### config.mk
export PLATFORM = asap7
export DESIGN_NAME = writeback_arbiter
export DESIGN_NICKNAME = d
export VERILOG_FILES = /design/src/rtl/writeback_arbiter.sv
export SDC_FILE = /design/constraint.sdc
export NUM_CORES = 1
export LEC_CHECK = 0
export BUFFER_PORTS_ARGS = -buffer_cell BUFx4_ASAP7_75t_R
export CORE_ASPECT_RATIO = 0.75
export CORE_UTILIZATION = 55
export CORNER = WC
export DETAILED_ROUTE_END_ITERATION = 10
export PLACE_DENSITY = 0.89
export SLEW_MARGIN = 20
export SYNTH_ARGS = -nofsm -noshare
export SYNTH_HDL_FRONTEND = slang
export SYNTH_SLANG_ARGS = --single-unit
export TNS_END_PERCENT = 10
### constraint.sdc
# times in ps, capacitances in fF
create_clock -name clk -period 1178 [get_ports clk]
set_input_delay 117.8 -clock clk [delete_from_list [all_inputs] [get_ports clk]]
set_output_delay 117.8 -clock clk [all_outputs]
set_load 10 [all_outputs]
### src/rtl/writeback_arbiter.sv
// Register-file writeback arbiter: pipeline writeback has priority over a small
// FIFO of late LSU responses; also tracks pending load destinations and a last-write bypass.
module writeback_arbiter #(
  parameter int DEPTH        = 4,
  parameter int STARVE_LIMIT = 3
) (
  input  logic        clk,
  input  logic        rst,
  input  logic        pipe_wb_valid,
  output logic        pipe_wb_ready,
  input  logic [4:0]  pipe_wb_rd,
  input  logic [31:0] pipe_wb_data,
  input  logic        lsu_wb_valid,
  output logic        lsu_wb_ready,
  input  logic [4:0]  lsu_wb_rd,
  input  logic [31:0] lsu_wb_data,
  input  logic        issue_valid,
  input  logic [4:0]  issue_rd,
  output logic [31:0] pending,
  output logic        rf_en,
  output logic [4:0]  rf_rd,
  output logic [31:0] rf_data,
  output logic        byp_valid,
  output logic [4:0]  byp_rd,
  output logic [31:0] byp_data
);
  localparam int AW = $clog2(DEPTH);
  localparam int SW = $clog2(STARVE_LIMIT + 1);
  localparam logic [AW:0]   FULL_CNT  = (AW+1)'(DEPTH);
  localparam logic [SW-1:0] STARVE_MX = SW'(STARVE_LIMIT);

  typedef struct packed {
    logic [4:0]  rd;
    logic [31:0] data;
  } wb_t;

  wb_t           mem [DEPTH];
  wb_t           head;
  logic [AW-1:0] wr_ptr, rd_ptr;
  logic [AW:0]   count;
  logic [SW-1:0] starve_cnt;
  logic          full, nonempty, starved, pipe_fire, pipe_wr, push, pop;
  logic          win_en;
  logic [4:0]    win_rd;
  logic [31:0]   win_data;
  logic [31:0]   pending_nxt;

  assign head          = mem[rd_ptr];
  assign full          = (count == FULL_CNT);
  assign nonempty      = (count != '0);
  assign starved       = nonempty && (starve_cnt == STARVE_MX);
  assign pipe_wb_ready = !starved;
  assign lsu_wb_ready  = !full;
  assign pipe_fire     = pipe_wb_valid && pipe_wb_ready;
  // A pipeline write to x0 does not use the port, so the FIFO may drain alongside it.
  assign pipe_wr       = pipe_fire && (pipe_wb_rd != 5'd0);
  assign pop           = nonempty && !pipe_wr;
  assign push          = lsu_wb_valid && (!full || pop);

  always_comb begin
    win_en   = 1'b0;
    win_rd   = pipe_wb_rd;
    win_data = pipe_wb_data;
    if (pipe_wr) begin
      win_en = 1'b1;
    end else if (pop && head.rd != 5'd0) begin
      win_en   = 1'b1;
      win_rd   = head.rd;
      win_data = head.data;
    end
  end

  // Set beats clear so a re-issued load to the same rd stays tracked.
  always_comb begin
    pending_nxt = pending;
    if (pop)         pending_nxt[head.rd]  = 1'b0;
    if (issue_valid) pending_nxt[issue_rd] = 1'b1;
    pending_nxt[0] = 1'b0;
  end

  always_ff @(posedge clk) begin
    if (push) mem[wr_ptr] <= '{rd: lsu_wb_rd, data: lsu_wb_data};
  end

  always_ff @(posedge clk or posedge rst) begin
    if (rst) begin
      wr_ptr     <= '0;
      rd_ptr     <= '0;
      count      <= '0;
      starve_cnt <= '0;
      pending    <= '0;
      rf_en      <= 1'b0;
      rf_rd      <= '0;
      rf_data    <= '0;
      byp_valid  <= 1'b0;
      byp_rd     <= '0;
      byp_data   <= '0;
    end else begin
      if (push) wr_ptr <= wr_ptr + 1'b1;
      if (pop)  rd_ptr <= rd_ptr + 1'b1;
      case ({push, pop})
        2'b10:   count <= count + 1'b1;
        2'b01:   count <= count - 1'b1;
        default: count <= count;
      endcase
      if (!nonempty || pop)           starve_cnt <= '0;
      else if (starve_cnt != STARVE_MX) starve_cnt <= starve_cnt + 1'b1;
      pending <= pending_nxt;
      rf_en   <= win_en;
      if (win_en) begin
        rf_rd     <= win_rd;
        rf_data   <= win_data;
        byp_valid <= 1'b1;
        byp_rd    <= win_rd;
        byp_data  <= win_data;
      end
    end
  end
endmodule

==> results.sh, run 1 <==
export IMPL_period_share_pct=65.5
export IMPL_top_usage_layer="M2"
export IMPL_finClkSkew_ps=10.9
export IMPL_ys_top_cells_by_area="DFFHQNx1 (27%), DFFASRHQNx1 (19%), AO21x1 (11%)"
export IMPL_die_width_um=21.7
export IMPL_die_height_um=16.8
export IMPL_vias=11055
export IMPL_numCtsBuffers=27
export IMPL_worstMarginPinSlew_ps=291
export IMPL_synth_area_um2=160
export IMPL_slew_viol_final=0
export IMPL_cts_tree="built"
export IMPL_routedWlPerCell_um=2.17
export IMPL_row_count=54
export IMPL_grt_total_usage_pct=10.7
export IMPL_htree_levels=1
export IMPL_critPathRequiredTime_ps=1288
export IMPL_grt_start_max_net_pins=108
export IMPL_clkLatencyLatePin_ps=145
export IMPL_drc=0
export IMPL_yosys_area_top_type="DFFHQNx1"
export IMPL_dr_pass1_iters=4
export IMPL_ys_types=35
export IMPL_yosys_register_bits=227
export IMPL_synth_seq_area_share_pct=45.6
export IMPL_diodes=0
export IMPL_ir_drop_mv=2.78
export IMPL_grt_pass1_wl_um=5160
export IMPL_arrival_ps=881
export IMPL_fin_setup_tns_ps=0
export IMPL_grt_pass1_vias=9828
export IMPL_overflow=0
export IMPL_grt_use_m2_pct=28.6
export IMPL_cts_root_buf="BUFx4"
export IMPL_report_final_setup_viol=0
export IMPL_ant_nets=0
export IMPL_core_um2=287
export IMPL_total_leakage_power_nw=1940
export IMPL_rsz0062_at_grt="false"
export IMPL_clock_sinks=227
export IMPL_nets=1477
export IMPL_postCtsSetupRepairBufs=0
export IMPL_synth_most_common_cell="AO21x1"
export IMPL_max_cap_violations=0
export IMPL_wl_um=3300
export IMPL_timing_slew_headroom_pct=9.11
export IMPL_layout_drive_gt1_share_pct=30.1
export IMPL_die_area_um2=365
export IMPL_first_iter_violations=272
export IMPL_async_flop_share_pct=34.8
export IMPL_critPathMaxFanout=39
export IMPL_status="completed"
export IMPL_finalHoldViolations=0
export IMPL_grt_use_m4_pct=3.31
export IMPL_ctsResizeCount=0
export IMPL_numPortBuffers=192
export IMPL_synth_common_cells="AO21x1 (209), NOR2x1 (149), DFFHQNx1 (148)"
export IMPL_place_congestion=0.556
export IMPL_synth_area_per_cell_um2=0.134
export IMPL_hold_class="input pin to register"
export IMPL_viasPerCell=7.27
export IMPL_area_growth_pct=15.6
export IMPL_crit_path_start_kind="register"
export IMPL_path_clk_slew_ps=24
export IMPL_yosysWarnings=1
export IMPL_cts_hold_buffers=0
export IMPL_max_freq_mhz=1300
export IMPL_num_io_pins=194
export IMPL_synth_main_ff_cell="DFFHQNx1"
export IMPL_power_density_nw_per_um2=6830
export IMPL_syn_inst=1197
export IMPL_worst_setup_path_end_kind="register"
export IMPL_final_util_pct=64.7
export IMPL_worst_setup_path_type="register to register"
export IMPL_use_m3_pct=18.6
export IMPL_clk_path_buf_depth=3
export IMPL_floorplan_initialDensity_pct=56.0
export IMPL_dp_hpwl_um=2300
export IMPL_fin_crit_ps=771
export IMPL_synth_top_area_share_pct=26.9
[through the flow]
stage	instance area, um^2	std cells	worst slack, ps	power, mW	hold WS [ps]
final	185	1521	407	1.27	14.6
after global routing	185	1521	374	1.31	4.89
after CTS	184	1517	378	1.26	12.7
after detailed placement	177	1468	381	1.12	86.4
after global placement	177	1468	395	1.11	85.9
after floorplan	164	1275	656	1.02	80.6
[state kept, by name, summed over array words and instances, names as in the netlist]
name,flops
rd_ptr,2
starve_cnt,2
byp_data,32
mem,148
count,3
rf_en,1
pending,31
byp_valid,1
wr_ptr,2
byp_rd,5
[placed cells by master, fill, tap and decap left out, types with 18 or more instances in the layout]
master,netlist,final
NOR2x1,149,149
OA211x2,33,33
AND2x2,18,18
OAI21x1,35,35
AOI21x1,29,29
AND3x1,34,34
NAND2x1,75,75
DFFASRHQNx1,79,79
AO22x2,32,32
OA21x2,37,37
OR2x2,34,34
BUFx4,0,195
DFFHQNx1,148,148
TIEHIx1,1,79
BUFx8,0,28
INVx1,118,117
AO21x1,209,209
[layout make-up]
class | instances | area [um^2]
tie cells | 80 | 3.50
repair buffers | 207 | 21.7
fillers | 1405 | 101
inverters | 120 | 5.34
flip-flops and latches | 227 | 73.1
clock buffers | 48 | 7.10
well taps | 108 | 3.15
multi-input cells | 730 | 71.5
clock inverters | 1 | 0.0729
[final timing paths]
| kind | from | endpoint | slack [ps] | cells after the start |
|---|---|---|---|---|
| min reg2reg | pending[25] | pending[25] | 86 | 1 |
| min in group asynchronous | rst | pending[9] | 37 | 2 |
| max | rd_ptr[0] | byp_data[7] | 407 | 7 |
| max in group asynchronous | rst | byp_data[12] | 924 | 3 |
| max reg2reg | rd_ptr[0] | byp_data[7] | 407 | 7 |
| min | pipe_wb_data[25] | byp_data[25] | 15 | 2 |
[kinds of logic (layout without fill, tap and decap cells)]
group	Yosys count	in the layout	share of synthesized area, %
flops	227	227	45.6
other cells	2	80	0.0545
xor+xnor	4	4	0.400
compound gates	396	396	26.0
simple gates	330	330	18.2
buf+inv	238	376	9.83
[power by group]
part	internal [mW]	switching, mW	total, mW
clock	0.0871	0.0619	0.149
sequential	0.341	0.0696	0.411
combinational	0.297	0.408	0.706
[critical path, stage by stage (launching register included)]
cell and delay (ps):
DFFASRHQNx1 93, BUFx2 128, AO211x2 90, AND4x1 77
AO32x2 148, BUFx5 105, OA21x2 49, AO22x2 32
[metal layers]
layer  routed length [um]  vias up
M1                      -     4233
M2                   1310     5839
M3                   1400      847
M4                    460      134
M5                    122        2
M6                      0        0
M7                      0        -
Power figures use the tool's default switching activity.
==> run 2: changes to the inputs <==
ABC_AREA = 1   (was default)
clock period = 780 ps   (was 1178 ps; I/O delays follow)
==> run 2 against run 1 <==
Clock skew up 2.8 ps; clock power up 51%; maximum frequency up 18%; synthesized cell count up 5.2%; flip-flop and latch count unchanged; hold slack worse by 6.8 ps; sequential power up 47%; area after synthesis up 2.3%; core utilization up 2.4 points; setup slack worse by 280 ps; die area up 2.0%; non-clock buffer count up 104; critical endpoint is now byp_data[17]; largest power group unchanged.
==> results.sh, run 2 <==
export IMPL_ir_drop_mv=3.83
export IMPL_die_width_um=21.9
export IMPL_multiInputGateArea_um2=74.5
export IMPL_final_area_um2=198
export IMPL_fin_crit_ps=656
export IMPL_synth_main_ff_cell="DFFHQNx1"
export IMPL_synth_most_common_cell="INVx1"
export IMPL_min_from="lsu_wb_data[28]"
export IMPL_max_cap_violations=0
export IMPL_crit_path_start_kind="register"
export IMPL_total_leakage_power_nw=2010
export IMPL_r2r_setup_slack_ps=124
export IMPL_rsz0062_at_grt="false"
export IMPL_synth_area_um2=164
export IMPL_synth_seq_area_share_pct=44.6
export IMPL_synth_common_cells="INVx1 (172), OAI21x1 (163), DFFHQNx1 (148)"
export IMPL_clkLatencyLatePin_ps=145
export IMPL_timing_slew_headroom_pct=25.5
export IMPL_diodes=0
export IMPL_critPathRequiredTime_ps=882
export IMPL_use_m3_pct=23.3
export IMPL_timing_rr_start="rd_ptr[0]"
export IMPL_dr_pass1_iters=4
export IMPL_regArea_um2=73.1
export IMPL_overflow=0
export IMPL_max_freq_mhz=1530
export IMPL_top_usage_layer="M2"
export IMPL_clock_sinks=227
export IMPL_grt_use_m2_pct=26.3
export IMPL_grt_pass1_wl_um=5550
export IMPL_synth_area_per_cell_um2=0.130
export IMPL_largest_reg_flops=148
export IMPL_numPortBuffers=192
export IMPL_status="completed"
export IMPL_drc=0
export IMPL_synth_top_area_share_pct=26.3
export IMPL_nets=1651
export IMPL_r2r_end="byp_data[17]"
export IMPL_first_iter_violations=220
export IMPL_wl_um=3520
export IMPL_die_area_um2=372
export IMPL_finalHoldViolations=0
export IMPL_final_cell_mix="BUFx4 (195), INVx1 (170), OAI21x1 (163), DFFHQNx1 (148), NAND2x1 (145)"
export IMPL_power_density_nw_per_um2=9480
export IMPL_vias=11937
export IMPL_worstMarginPinSlew_ps=238
export IMPL_yosys_area_top_type="DFFHQNx1"
export IMPL_grt_total_usage_pct=11.3
export IMPL_worst_setup_path_end_kind="register"
export IMPL_grt_use_m4_pct=3.04
export IMPL_ant_nets=0
export IMPL_arrival_ps=757
export IMPL_final_common_cell="BUFx4"
export IMPL_worst_setup_path_type="register to register"
export IMPL_floorplan_initialDensity_pct=55.6
export IMPL_yosys_register_bits=227
export IMPL_core_um2=295
export IMPL_regMostFlops="mem"
export IMPL_die_height_um=17.0
export IMPL_slew_viol_final=0
export IMPL_row_count=55
export IMPL_grt_pass1_vias=11361
export IMPL_num_io_pins=194
export IMPL_cts_root_buf="BUFx4"
export IMPL_final_util_pct=67.1
export IMPL_dp_hpwl_um=2440
export IMPL_holdPathEnd="mem[1][28]"
export IMPL_place_congestion=0.561
export IMPL_grt_start_max_net_pins=58
export IMPL_finClkSkew_ps=13.7
export IMPL_async_flop_share_pct=34.8
export IMPL_yosysWarnings=1
export IMPL_area_growth_pct=20.7
export IMPL_fin_setup_tns_ps=0
export IMPL_fillers=1473
export IMPL_clk_path_buf_depth=3
export IMPL_place_area_um2=184
export IMPL_min_path_cells=3
export IMPL_path_clk_slew_ps=24
export IMPL_cts_tree="built"
export IMPL_top_regs="mem: 148 flops, byp_data: 32 flops, pending: 31 flops"
export IMPL_htree_levels=1
export IMPL_ys_types=30
export IMPL_numCtsBuffers=27
export IMPL_viasPerCell=7.03
export IMPL_period_share_pct=84.1
export IMPL_routedWlPerCell_um=2.07
export IMPL_critPathMaxFanout=35
export IMPL_report_final_setup_viol=0
export IMPL_layout_drive_gt1_share_pct=26.0
export IMPL_reg2reg_depth=9
export IMPL_hold_class="input pin to register"
export IMPL_syn_inst=1259
export IMPL_ys_top_cells_by_area="DFFHQNx1 (26%), DFFASRHQNx1 (18%), OAI21x1 (12%)"
## run 2: layout make-up
class / count / area share, %
inverters: 174 / 3.92
repair buffers: 311 / 14.6
tie cells: 80 / 1.77
flip-flops and latches: 227 / 36.9
clock buffers: 49 / 3.58
multi-input cells: 746 / 37.6
clock inverters: 1 / 0.0368
well taps: 110 / 1.62
## run 2: what timing repair did
action | 4_1_cts | 5_1_grt
resized for setup | 0 | 0
endpoints found under the hold margin | 227 | 29
setup buffers | 0 | 0
hold buffers | 75 | 18
## run 2: critical path: stages (launching register included)
cell and delay, ps:
DFFASRHQNx1 119, BUFx3 108, OAI21x1 33, OAI22x1 43, INVx1 55, NOR2x1 42, AOI21x1 27, BUFx2 102
AOI21x1 40, OAI21x1 19
## run 2: logic make-up after synthesis
group	Yosys count	share of synthesized area, %
and+or+nand+nor	325	17.9
buffers and inverters	284	10.0
xor gates and xnor gates	6	0.586
AOI/OAI and AO/OA	415	26.9
other	2	0.0533
DFF	227	44.6
## run 2: worst max-delay path by stage
stage                             start            to  slack [ps]  cells past startpoint
after floorplan                count[0]    mem[2][26]         211                      9
after global placement    pipe_wb_rd[4]   pending[13]         148                     10
after detailed placement  pipe_wb_rd[4]   pending[13]         133                     10
after CTS                     rd_ptr[0]  byp_data[16]         127                      9
after global routing          rd_ptr[0]  byp_data[16]          96                      9
final                         rd_ptr[0]  byp_data[17]         124                      9
## run 2: report_power, final
part / internal, mW / total, mW / leakage (nW) / switching (mW)
logic: 0.387 / 1.05 / 1230 / 0.660
registers: 0.510 / 0.605 / 645 / 0.0941
clock network: 0.131 / 0.225 / 130 / 0.0939
## run 2: per-layer routing
layer / part of all wire, % / wire (um)
M7: 0 / 0
M2: 36 / 1270
M6: 0 / 0
M4: 12 / 407
M3: 49 / 1720
M5: 3.7 / 131
## run 2: stage by stage
stage	worst slack [ps]	power [mW]	instances	hold slack (ps)
after floorplan	211	1.48	1337	78.2
after global placement	148	1.63	1553	81.4
after detailed placement	133	1.65	1553	82.3
after CTS	127	1.87	1678	0.159
after global routing	95.8	1.94	1698	-0.442
final	124	1.88	1698	7.81
==> run 3: changes to the inputs <==
clock period = 610 ps   (was 780 ps; I/O delays follow)
==> run 3 against run 2 <==
Flip-flop and latch count is the same; non-clock buffer count grew 57; critical path depth is the same; sequential share of layout area shrank 0.70 points; sequential power grew 28%; first-iteration DRC count shrank 0.45%; count of clock-buffer cells in the layout shrank 3; hold slack lost 2.3 ps; core utilization grew 1.3 points; global-route usage grew 0.33 points; critical path type unchanged; critical endpoint is now byp_data[6]; largest cell class unchanged; largest power group unchanged.
==> results.sh, run 3 (synthesized netlist as in run 2, its figures left out) <==
export IMPL_use_m3_pct=24.1
export IMPL_fin_setup_tns_ps=0
export IMPL_finClkSkew_ps=10.7
export IMPL_dp_hpwl_um=2440
export IMPL_first_iter_violations=219
export IMPL_status="completed"
export IMPL_drc=0
export IMPL_htree_levels=1
export IMPL_m3_length_um=1770
export IMPL_clock_sinks=227
export IMPL_nets=1708
export IMPL_layout_drive_gt1_share_pct=28.5
export IMPL_cp_cell_sequence="BUFx5 -> OAI21x1 -> OAI22x1 -> INVx1 -> NOR2x1 -> AOI21x1 -> BUFx2 -> AOI21x1 -> OAI21x1"
export IMPL_area_growth_pct=23.1
export IMPL_p_total_mw=2.39
export IMPL_ctsResizeCount=0
export IMPL_grt_pass1_wl_um=5700
export IMPL_dp_cells=1555
export IMPL_die_area_um2=372
export IMPL_grt_total_usage_pct=11.6
export IMPL_overflow=0
export IMPL_top_regs="mem: 148 flops, byp_data: 32 flops, pending: 31 flops"
export IMPL_ir_drop_mv=4.13
export IMPL_regMostFlops="mem"
export IMPL_cp_top_family="buffers and inverters"
export IMPL_arrival_ps=686
export IMPL_largest_reg_flops=148
export IMPL_num_io_pins=194
export IMPL_path_clk_slew_ps=23
export IMPL_final_util_pct=68.4
export IMPL_viasPerCell=7.02
export IMPL_critPathMaxFanout=31
export IMPL_numCtsBuffers=27
export IMPL_routedWlPerCell_um=2.07
export IMPL_max_cap_violations=0
export IMPL_row_count=55
export IMPL_fillers=1361
export IMPL_finalHoldViolations=0
export IMPL_clk_path_buf_depth=3
export IMPL_hold_class="input pin to register"
export IMPL_top_usage_layer="M2"
export IMPL_max_freq_mhz=1710
export IMPL_cts_tree="built"
export IMPL_postCtsSetupRepairBufs=0
export IMPL_critPathMaxStageDelay_ps=110
export IMPL_rsz0062_at_grt="false"
export IMPL_worst_setup_path_end_kind="register"
export IMPL_holdWs_ps=5.48
export IMPL_grt_start_max_net_pins=77
export IMPL_slew_viol_final=0
export IMPL_fin_crit_ps=586
export IMPL_grt_use_m2_pct=27.4
export IMPL_power_density_nw_per_um2=11900
export IMPL_period_share_pct=96.0
export IMPL_core_um2=295
export IMPL_grt_use_m4_pct=2.40
export IMPL_cts_hold_buffers=126
export IMPL_layout_cells_non_filler=1754
export IMPL_clkLatencyLatePin_ps=141
export IMPL_ant_nets=0
export IMPL_crit_buf_inv=3
export IMPL_vias=12319
export IMPL_place_congestion=0.569
export IMPL_final_cell_mix="BUFx4 (195), INVx1 (171), BUFx2 (169), OAI21x1 (163), DFFHQNx1 (148)"
export IMPL_floorplan_initialDensity_pct=55.6
export IMPL_cts_root_buf="BUFx4"
export IMPL_die_height_um=17.0
export IMPL_dr_pass1_iters=4
export IMPL_diodes=0
export IMPL_critPathRequiredTime_ps=711
export IMPL_grt_pass1_vias=11543
export IMPL_total_leakage_power_nw=2060
export IMPL_wl_m2_um=1300
export IMPL_wl_um=3630
export IMPL_crit_path_top_delay_cell="DFFASRHQNx1"
export IMPL_report_final_setup_viol=0
export IMPL_wl_m4_um=403
export IMPL_die_width_um=21.9
export IMPL_final_common_cell="BUFx4"
export IMPL_worst_setup_path_type="register to register"
export IMPL_timing_slew_headroom_pct=27.5
export IMPL_numPortBuffers=192
export IMPL_worstMarginPinSlew_ps=232
export IMPL_crit_path_start_kind="register"
==> run 3: cell types whose count changed in the layout (fill, tap and decap cells not counted) <==
cell	before	now
BUFx3	6	8
BUFx6f	0	1
BUFx8	26	24
BUFx12f	2	0
BUFx2	119	169
INVx1	170	171
BUFx4f	6	11
BUFx10	4	0
BUFx16f	0	2
BUFx5	2	4
INVx3	2	3
==> run 3: power by group <==
group	internal (mW)	total (mW)	switching (mW)
logic	0.500	1.35	0.847
registers	0.652	0.776	0.123
clock network	0.147	0.268	0.120
==> run 3: metal layers <==
layer  share of wire (%)  vias up
M2                    36     6599
M1                     -     4702
M5                   4.4        0
M6                     0        0
M7                     0        -
M4                    11      172
M3                    49      846
==> run 3: layout make-up <==
| type | count | area, um^2 | share of cell area, % |
|---|---|---|---|
| Timing Repair Buffer | 368 | 33.3 | 16.5 |
| Tap cell | 110 | 3.21 | 1.59 |
| Clock buffer | 46 | 6.37 | 3.16 |
| Multi-Input combinational cell | 746 | 74.5 | 36.9 |
| Inverter | 174 | 7.77 | 3.85 |
| Clock inverter | 3 | 0.190 | 0.0939 |
| Tie cell | 80 | 3.50 | 1.73 |
| Sequential cell | 227 | 73.1 | 36.2 |
==> run 3: final timing paths <==
kind	startpoint	endpoint	slack [ps]	cells past startpoint
setup / recovery	rd_ptr[1]	byp_data[6]	24	9
max in group asynchronous	rst	byp_data[11]	401	5
setup reg to reg	rd_ptr[1]	byp_data[6]	24	9
hold reg to reg	byp_data[23]	byp_data[23]	81	1
hold / removal	pipe_wb_data[20]	byp_data[20]	5	5
min in group asynchronous	rst	pending[21]	29	4
==> run 3: through the flow <==
step | instance area (um^2) | setup WS (ps)
detailed placement | 184 | 33.1
finish | 202 | 24.2
global placement | 184 | 38.9
CTS | 200 | 31.8
global route | 202 | 2.32
floorplan | 167 | 40.7
==> run 3: tightest hold or removal path, delay by kind of cell <==
family | cells | cell delay (ps)
buffers and inverters | 2 | 60
AND/OR/NAND/NOR | 1 | 25
AO/OA/AOI/OAI | 2 | 24
